<file path="src/rtl/macro_psum_acc_pkg.sv">
// Shared defaults and types for the CIM macro partial-sum accumulator.
// Holds the lane/accumulator widths and the accumulator width rule.
// No logic lives here; imported by the interface, lane and top.
package macro_psum_acc_pkg;

  localparam int MACRO_O_DW_DEF = 8;
  localparam int N_OCH_DEF      = 64;
  localparam int N_GROUP_DEF    = 4;

  // Minimum accumulator width that cannot overflow when n_group signed
  // o_dw-bit values are summed.
  function automatic int acc_dw(input int o_dw, input int n_group);
    return o_dw + $clog2(n_group);
  endfunction

  typedef logic signed [MACRO_O_DW_DEF-1:0]                           lane_t;
  typedef logic signed [acc_dw(MACRO_O_DW_DEF, N_GROUP_DEF)-1:0]      acc_t;

endpackage

</file>
<file path="src/rtl/macro_psum_acc_if.sv">
// Stream bundle between the macro, the accumulator and the next layer.
// in_*  : one macro result per beat (valid/ready), lane i = output channel i.
// out_* : one binary activation vector per pixel (valid/ready).
interface macro_psum_acc_if #(
  parameter int MACRO_O_DW = 8,
  parameter int N_OCH      = 64
);
  logic                                in_valid;
  logic                                in_ready;
  logic [N_OCH-1:0][MACRO_O_DW-1:0]    in_data;
  logic                                out_valid;
  logic                                out_ready;
  logic [N_OCH-1:0]                    out_act;

  // master drives macro results and consumes activations (macro + next layer side)
  modport master (
    output in_valid, in_data, out_ready,
    input  in_ready, out_valid, out_act
  );

  // slave is the accumulator stage itself
  modport slave (
    input  in_valid, in_data, out_ready,
    output in_ready, out_valid, out_act
  );
endinterface

</file>
<file path="src/rtl/macro_psum_acc_lane.sv">
// One output channel: accumulator register, adder and threshold compare.
// Ports: first (restart from 0), acc_en (store sum), in_lane, thr -> act.
// Combinational sum/compare; acc updates one cycle after an enabled beat.
module macro_psum_acc_lane #(
  parameter int I_DW = 8,
  parameter int A_DW = 10
) (
  input  logic                   clk,
  input  logic                   rst_n,
  input  logic                   first,
  input  logic                   acc_en,
  input  logic signed [I_DW-1:0] in_lane,
  input  logic signed [A_DW-1:0] thr,
  output logic                   act
);

  logic signed [A_DW-1:0] acc;
  logic signed [A_DW-1:0] ext;
  logic signed [A_DW-1:0] base;
  logic signed [A_DW-1:0] s;

  // Signed cast to the wider type sign-extends the lane value.
  assign ext  = A_DW'(in_lane);
  // The first group ignores whatever is left in acc, so acc never needs clearing.
  assign base = first ? '0 : acc;
  assign s    = base + ext;
  // Equality counts as +1.
  assign act  = (s >= thr);

  always_ff @(posedge clk or negedge rst_n) begin
    if (!rst_n) begin
      acc <= '0;
    end else if (acc_en) begin
      acc <= s;
    end
  end

endmodule

</file>
<file path="src/rtl/macro_psum_acc.sv">
// Accumulates N_GROUP macro results per lane, binarises vs thr, emits N_OCH-bit act.
// Ports: clk, rst_n, sync_clr, bus (slave stream), thr (per-lane), grp_cnt (debug).
// Latency 1 cycle after last beat; in_ready drops only while a pixel is held unaccepted.
module macro_psum_acc
  import macro_psum_acc_pkg::*;
#(
  parameter int MACRO_O_DW = MACRO_O_DW_DEF,
  parameter int N_OCH      = N_OCH_DEF,
  parameter int N_GROUP    = N_GROUP_DEF,
  parameter int ACC_DW     = acc_dw(MACRO_O_DW, N_GROUP),
  localparam int GW        = (N_GROUP > 1) ? $clog2(N_GROUP) : 1
) (
  input  logic                         clk,
  input  logic                         rst_n,
  input  logic                         sync_clr,
  macro_psum_acc_if.slave              bus,
  input  logic [N_OCH-1:0][ACC_DW-1:0] thr,
  output logic [GW-1:0]                grp_cnt
);

  if (ACC_DW < acc_dw(MACRO_O_DW, N_GROUP)) begin : g_acc_dw_check
    $error("macro_psum_acc: ACC_DW too small for MACRO_O_DW and N_GROUP");
  end

  localparam logic [GW-1:0] LAST_GRP = GW'(N_GROUP - 1);

  logic             out_valid_q;
  logic [N_OCH-1:0] out_act_q;
  logic [N_OCH-1:0] act;
  logic             beat;
  logic             take;
  logic             first;
  logic             last;

  assign bus.in_ready  = !(out_valid_q && !bus.out_ready);
  assign bus.out_valid = out_valid_q;
  assign bus.out_act   = out_act_q;

  assign beat  = bus.in_valid && bus.in_ready;
  // sync_clr wins over a coincident beat: the beat's data is dropped.
  assign take  = beat && !sync_clr;
  assign first = (grp_cnt == '0);
  // With N_GROUP==1 grp_cnt is stuck at 0 so every beat is both first and last.
  assign last  = (grp_cnt == LAST_GRP);

  for (genvar i = 0; i < N_OCH; i++) begin : g_lane
    macro_psum_acc_lane #(
      .I_DW (MACRO_O_DW),
      .A_DW (ACC_DW)
    ) u_lane (
      .clk     (clk),
      .rst_n   (rst_n),
      .first   (first),
      .acc_en  (take && !last),
      .in_lane (bus.in_data[i]),
      .thr     (thr[i]),
      .act     (act[i])
    );
  end

  always_ff @(posedge clk or negedge rst_n) begin
    if (!rst_n) begin
      grp_cnt <= '0;
    end else if (sync_clr) begin
      grp_cnt <= '0;
    end else if (take) begin
      grp_cnt <= last ? '0 : grp_cnt + GW'(1);
    end
  end

  // A last beat taken in the same cycle as out_ready keeps out_valid high
  // and replaces out_act, giving back-to-back pixels.
  always_ff @(posedge clk or negedge rst_n) begin
    if (!rst_n) begin
      out_valid_q <= 1'b0;
      out_act_q   <= '0;
    end else if (take && last) begin
      out_valid_q <= 1'b1;
      out_act_q   <= act;
    end else if (bus.out_ready) begin
      out_valid_q <= 1'b0;
    end
  end

endmodule

</file>
<file path="src/flat_wrapper.sv">
// flat-port wrapper written by rule: the top's interface ports become plain ports
module macro_psum_acc_flat import macro_psum_acc_pkg::*;
#(
  parameter int MACRO_O_DW = MACRO_O_DW_DEF,
  parameter int N_OCH      = N_OCH_DEF,
  parameter int N_GROUP    = N_GROUP_DEF,
  parameter int ACC_DW     = acc_dw(MACRO_O_DW, N_GROUP),
  localparam int GW        = (N_GROUP > 1) ? $clog2(N_GROUP) : 1
)
  (clk, rst_n, sync_clr, thr, grp_cnt, bus_in_valid, bus_in_data, bus_out_ready, bus_in_ready, bus_out_valid, bus_out_act);
  macro_psum_acc_if #(.MACRO_O_DW(MACRO_O_DW), .N_OCH(N_OCH)) bus_i ();
  input  logic clk;
  input  logic rst_n;
  input  logic sync_clr;
  input  logic [N_OCH-1:0][ACC_DW-1:0] thr;
  output logic [GW-1:0] grp_cnt;
  input wire logic [$bits(bus_i.in_valid)-1:0] bus_in_valid;
  input wire logic [$bits(bus_i.in_data)-1:0] bus_in_data;
  input wire logic [$bits(bus_i.out_ready)-1:0] bus_out_ready;
  output wire logic [$bits(bus_i.in_ready)-1:0] bus_in_ready;
  output wire logic [$bits(bus_i.out_valid)-1:0] bus_out_valid;
  output wire logic [$bits(bus_i.out_act)-1:0] bus_out_act;
  assign bus_i.in_valid = bus_in_valid;
  assign bus_i.in_data = bus_in_data;
  assign bus_i.out_ready = bus_out_ready;
  assign bus_in_ready = bus_i.in_ready;
  assign bus_out_valid = bus_i.out_valid;
  assign bus_out_act = bus_i.out_act;
  macro_psum_acc #(.MACRO_O_DW(MACRO_O_DW), .N_OCH(N_OCH), .N_GROUP(N_GROUP), .ACC_DW(ACC_DW)) u_core (.clk(clk), .rst_n(rst_n), .sync_clr(sync_clr), .bus(bus_i), .thr(thr), .grp_cnt(grp_cnt));
endmodule
</file>
<file path="config.mk">
export PLATFORM = asap7
export DESIGN_NAME = macro_psum_acc_flat
export DESIGN_NICKNAME = d
export VERILOG_FILES = /design/src/rtl/macro_psum_acc_pkg.sv /design/src/rtl/macro_psum_acc_if.sv /design/src/rtl/macro_psum_acc_lane.sv /design/src/rtl/macro_psum_acc.sv /design/src/flat_wrapper.sv
export SDC_FILE = /design/constraint.sdc
export NUM_CORES = 2
export LEC_CHECK = 0
export ABC_AREA = 1
export BUFFER_PORTS_ARGS = -buffer_cell BUFx2_ASAP7_75t_R
export CORE_MARGIN = 1
export CORE_UTILIZATION = 40
export CORNER = TC
export CTS_CLUSTER_SIZE = 24
export DETAILED_ROUTE_END_ITERATION = 7
export PLACE_DENSITY_LB_ADDON = 0.05
export SLEW_MARGIN = 20
export SYNTH_ARGS = -nofsm -noshare
export SYNTH_HDL_FRONTEND = slang
export SYNTH_SLANG_ARGS = --single-unit
</file>
<file path="constraint.sdc">
# times in ps, capacitances in fF
create_clock -name clk -period 797 [get_ports clk]
set_clock_uncertainty 5 [all_clocks]
set_input_delay 159.4 -clock clk [delete_from_list [all_inputs] [get_ports clk]]
set_output_delay 159.4 -clock clk [all_outputs]
set_load 2 [all_outputs]
</file>
# After elaboration in Yosys (flattened, before gate mapping)
# Cells that the tools add are included.
# op_classes
n_mux,69
order_cmp,64
n_eq_ne,1
n_reduce_logical,12
n_addsub,65
# op_table
operator,count
10-bit by 8-bit adder with 10-bit output,64
10-bit >= comparator,64
10-bit two-way mux,64
2-bit two-way mux,3
1-bit logical AND,5
1-bit zero test,4
2-bit nonzero test,2
2-bit by 1-bit adder with 2-bit output (second input constant),1
2-bit equality test (second input constant),1
2-bit zero test,1
1-bit two-way mux,2
# word_totals
in_bits,1157
out_inout_bits,68
regBits,707

# Logic depth before layout (Yosys ltp)
# logic_depth
word_depth,7
ltp_mapped,23

# Modules after synthesis
# A second synthesis with hierarchy kept.
# unflattened
cells_unflattened,11909
area_unflattened_um2,1362.880
# by_module_without_submodules
module,cells_per_inst,instances,area_each_um2
macro_psum_acc_lane (u_core.g_lane[0].u_lane ...),180,63,20.193
macro_psum_acc,377,1,69.284
macro_psum_acc_lane (u_core.g_lane[9].u_lane),192,1,21.418

# Worst setup path before layout
# Ideal clock, no wire load.
# synth_path
path_kind,register to register
from,reg u_core.grp_cnt[1]
to,reg u_core.out_act_q[12] (netlist: u_core.bus.out_act[12])
path_slack_ps,214.9
t_arrival_ps,554.4
path_stages_with_launch,23
required_ps,769.2
setup_time_ps,22.8
path_cell_list,DFFASRHQNx1 BUFx6f AND2x4 BUFx12f BUFx12f BUFx6f BUFx4f BUFx3 BUFx2 BUFx2 NOR2x1 INVx1 FAx1 MAJx2 AOI21x1 INVx1 AOI21x1 OA21x2 XNOR2x2 INVx1 AOI22x1 AOI21x1 OAI21x1
# synth_between
elab_chain_len,4
elab_cells_between_ends,6
# synth_lines
item,line_no,text
start: declaration,macro_psum_acc.sv:18,output logic [GW-1:0] grp_cnt
start signal: assignment,macro_psum_acc.sv:67,grp_cnt <= last ? '0 : grp_cnt + GW'(1);
2-bit zero test,macro_psum_acc.sv:42,assign first = (grp_cnt == '0);
10-bit two-way mux,macro_psum_acc_lane.sv:25,assign base = first ? '0 : acc;
10-bit by 8-bit adder with 10-bit output,macro_psum_acc_lane.sv:26,assign s = base + ext;
10-bit >= comparator,macro_psum_acc_lane.sv:28,assign act = (s >= thr);
end signal: assignment,macro_psum_acc.sv:79,out_act_q <= act;
end: declaration,macro_psum_acc.sv:28,logic [N_OCH-1:0] out_act_q;
# Several ways; a longest one is shown, not always the timed one.
# A chain may end at the register's enable or synchronous reset.

# Worst setup path in the final report
# layout_path
from,reg u_core.grp_cnt[1]
to,reg u_core.out_act_q[43] (netlist: u_core.bus.out_act[43])
# The elaborated chain is that of the path after synthesis.

==> results.sh <==
export IMPL_tns_ps=0
export IMPL_wl_um=32200
export IMPL_placed_area_sq_um=1250
export IMPL_n_antenna_cell=0
export IMPL_fin_area_sq_um=1280
export IMPL_grt_max_degree=118
export IMPL_wl_m3_um=14500
export IMPL_vias_per_cell=7.20
export IMPL_port_buffers=1224
export IMPL_cp_end_kind="register"
export IMPL_yosysSeqAreaShare_pct=23.8
export IMPL_worst_pin_slew_ps=301
export IMPL_regArea_sq_um=268
export IMPL_cts_sinks=707
export IMPL_die_y_um=55.0
export IMPL_finalSetupViolCount=0
export IMPL_maxSlewHeadroom_pct=6.00
export IMPL_area_growth_pct=13.5
export IMPL_fp_row_count=196
export IMPL_start_util_pct=40.1
export IMPL_fill_cells=15658
export IMPL_cts_hold_buffers=0
export IMPL_leakagePower_nw=908
export IMPL_use_m4_pct=5.38
export IMPL_clk_latency_ps=100
export IMPL_num_vias=89173
export IMPL_syn_area_per_cell_sq_um=0.113
export IMPL_cp_arrival_ps=689
export IMPL_drt_first_pass_iters=4
export IMPL_ioPinCount=1225
export IMPL_synthTopCellsByArea="DFFASRHQNx1 (24%), NOR2x1 (11%), AO21x1 (9.0%), OAI21x1 (8.6%), AOI21x1 (8.1%)"
export IMPL_worst_setup_path_start_kind="register"
export IMPL_irDropWorstVdd_uv=2230
export IMPL_final_common_cell="INVx1"
export IMPL_cts_setup_buffers=0
export IMPL_die_area_sq_um=3030
export IMPL_postSynth_asyncResetShare_pct=100
export IMPL_rsz0062_at_grt="false"
export IMPL_track_usage_pct=12.4
export IMPL_required_ps=867
export IMPL_path_class="register to register"
export IMPL_globalRouteOverflowTotal=0
export IMPL_nets=12979
export IMPL_drc=0
export IMPL_synth_cell_types=40
export IMPL_synth_top_cell_by_area="DFFASRHQNx1"
export IMPL_utilization_pct=45.5
export IMPL_cts_max_path_buffers=3
export IMPL_post_dp_hpwl_um=25700
export IMPL_synth_top_area_share_pct=23.8
export IMPL_slew_violations=0
export IMPL_timing_hold_ws_ps=51.0
export IMPL_antenna_left=0
export IMPL_hold_viol_final=0
export IMPL_busiest_layer="M2"
export IMPL_post_cts_resized=0
export IMPL_finalCriticalPeriod_ps=619
export IMPL_status="finished, final reports clean"
export IMPL_cts_root_buffer="BUFx16f"
export IMPL_timing_fmax_mhz=1620
export IMPL_cts_made_buffers=50
export IMPL_drive_gt1_share_pct=23.7
export IMPL_yosys_warnings=1
export IMPL_drt_iter0_drc=1308
export IMPL_grt_pass1_wl_um=47000
export IMPL_power_per_cell_area_nw_per_um2=4170
export IMPL_cap_viol_max_count=0
export IMPL_clk_pin_slew_ps=18
export IMPL_syn_cell_area_sq_um=1120
export IMPL_hp_class="register to register"
export IMPL_gp_congestion=0.588
export IMPL_tritoncts="built"
export IMPL_wl_m4_um=3880
export IMPL_die_w_um=55.0
export IMPL_postSynthCellCount=9977
export IMPL_grt_util_m2_pct=27.3
export IMPL_synth_flop_cell="DFFASRHQNx1"
export IMPL_grt_pass1_vias=81705
export IMPL_min_period_over_period_pct=77.7
export IMPL_yosys_register_bits=707
export IMPL_cts_htree_levels=2
export IMPL_multi_input_area_sq_um=754
export IMPL_cp_max_fo=31
export IMPL_final_cell_mix="INVx1 (1766), NOR2x1 (1409), BUFx2 (1230), AO21x1 (1162), NAND2x1 (842)"
export IMPL_wl_m2_um=11800
export IMPL_core_region_area_sq_um=2800
export IMPL_wl_per_cell_um=2.60
export IMPL_use_m3_pct=24.0
[state kept, by name, summed over array words and instances, names as in the netlist]
register and flops:
u_core.bus.out_valid 1, u_core.bus.out_act 64, u_core.g_lane.u_lane.acc 640, u_core.grp_cnt 2
[worst max-delay path: stages (launching register included)]
cell and delay, ps:
DFFASRHQNx1 68, BUFx3 45, NAND2x2 60, BUFx6f 40, BUFx6f 41, BUFx3 47, AND3x1 44, NOR2x1 30
INVx1 24, NOR2x1 18, INVx1 15, NOR2x1 13, OAI21x1 22, AOI21x1 17, NOR2x1 19, NOR2x1 22
AOI22x1 20, AOI21x1 14, OAI21x1 13
[synthesized netlist by cell type (39+ instances only)]
| cell type | n |
|---|---|
| BUFx2 | 218 |
| NOR3x1 | 39 |
| NAND3x1 | 97 |
| AOI21x1 | 781 |
| BUFx3 | 52 |
| DFFASRHQNx1 | 707 |
| NOR2x1 | 1409 |
| AND3x1 | 382 |
| OR2x2 | 83 |
| XOR2x2 | 446 |
| AO21x1 | 1162 |
| AND2x2 | 405 |
| AOI22x1 | 48 |
| NAND2x1 | 842 |
| OA21x2 | 142 |
| INVx1 | 1769 |
| OR3x1 | 121 |
| MAJx2 | 68 |
| XNOR2x2 | 201 |
| OAI21x1 | 828 |
| FAx1 | 65 |
[power breakdown]
part	switching, W	internal [W]
sequential	0.000184	0.00125
combinational	0.00155	0.00119
clock	0.000441	0.000714
total	0.00217	0.00315
[area by class of cell]
class,count,area share [%]
Clock inverter,15,0.102
Tie cell,707,2.42
Inverter,1771,6.08
Multi-Input combinational cell,7200,59.1
Tap cell,590,1.35
Timing Repair Buffer,1320,8.00
Clock buffer,75,1.99
Sequential cell,707,21.0
[worst paths after layout]
path,from,endpoint,slack [ps],cells past startpoint
min in group asynchronous,rst_n,u_core.g_lane[42].u_lane.acc[2],80,2
worst min register to register,u_core.g_lane[42].u_lane.acc[3],u_core.g_lane[42].u_lane.acc[3],51,1
worst min-delay path,u_core.g_lane[42].u_lane.acc[3],u_core.g_lane[42].u_lane.acc[3],51,1
worst max register to register,u_core.grp_cnt[1],u_core.bus.out_act[43],178,18
worst max-delay path,u_core.grp_cnt[1],u_core.bus.out_act[43],178,18
max in group asynchronous,rst_n,u_core.g_lane[1].u_lane.acc[3],518,4
[through the flow]
step	cells	setup WS, ps	power (W)
6_report	12385	178	0.00532
5_1_grt	12385	146	0.00554
4_1_cts	12382	169	0.00535
3_5_place_dp	12292	171	0.00418
3_3_place_gp	12292	178	0.00416
2_1_floorplan	10683	215	0.00377
[metal layers]
| layer | vias up | part of all wire (%) |
|---|---|---|
| M7 | - | 0 |
| M6 | 6 | 0.050 |
| M5 | 15 | 6.3 |
| M4 | 875 | 12 |
| M3 | 4419 | 45 |
| M2 | 49382 | 37 |
| M1 | 34476 | - |
[kinds of logic (layout without fill, tap and decap cells)]
group / after synthesis / in the layout / synth area share (%)
other cells: 1 / 707 / 0.00389
compound gates: 3029 / 3029 / 28.5
flops: 707 / 707 / 23.8
buf+inv: 2069 / 3181 / 9.10
xor+xnor: 649 / 649 / 9.26
fa+ha+maj: 133 / 133 / 1.97
simple gates: 3389 / 3389 / 27.3
No activity file was read; power rests on OpenSTA's default activity.
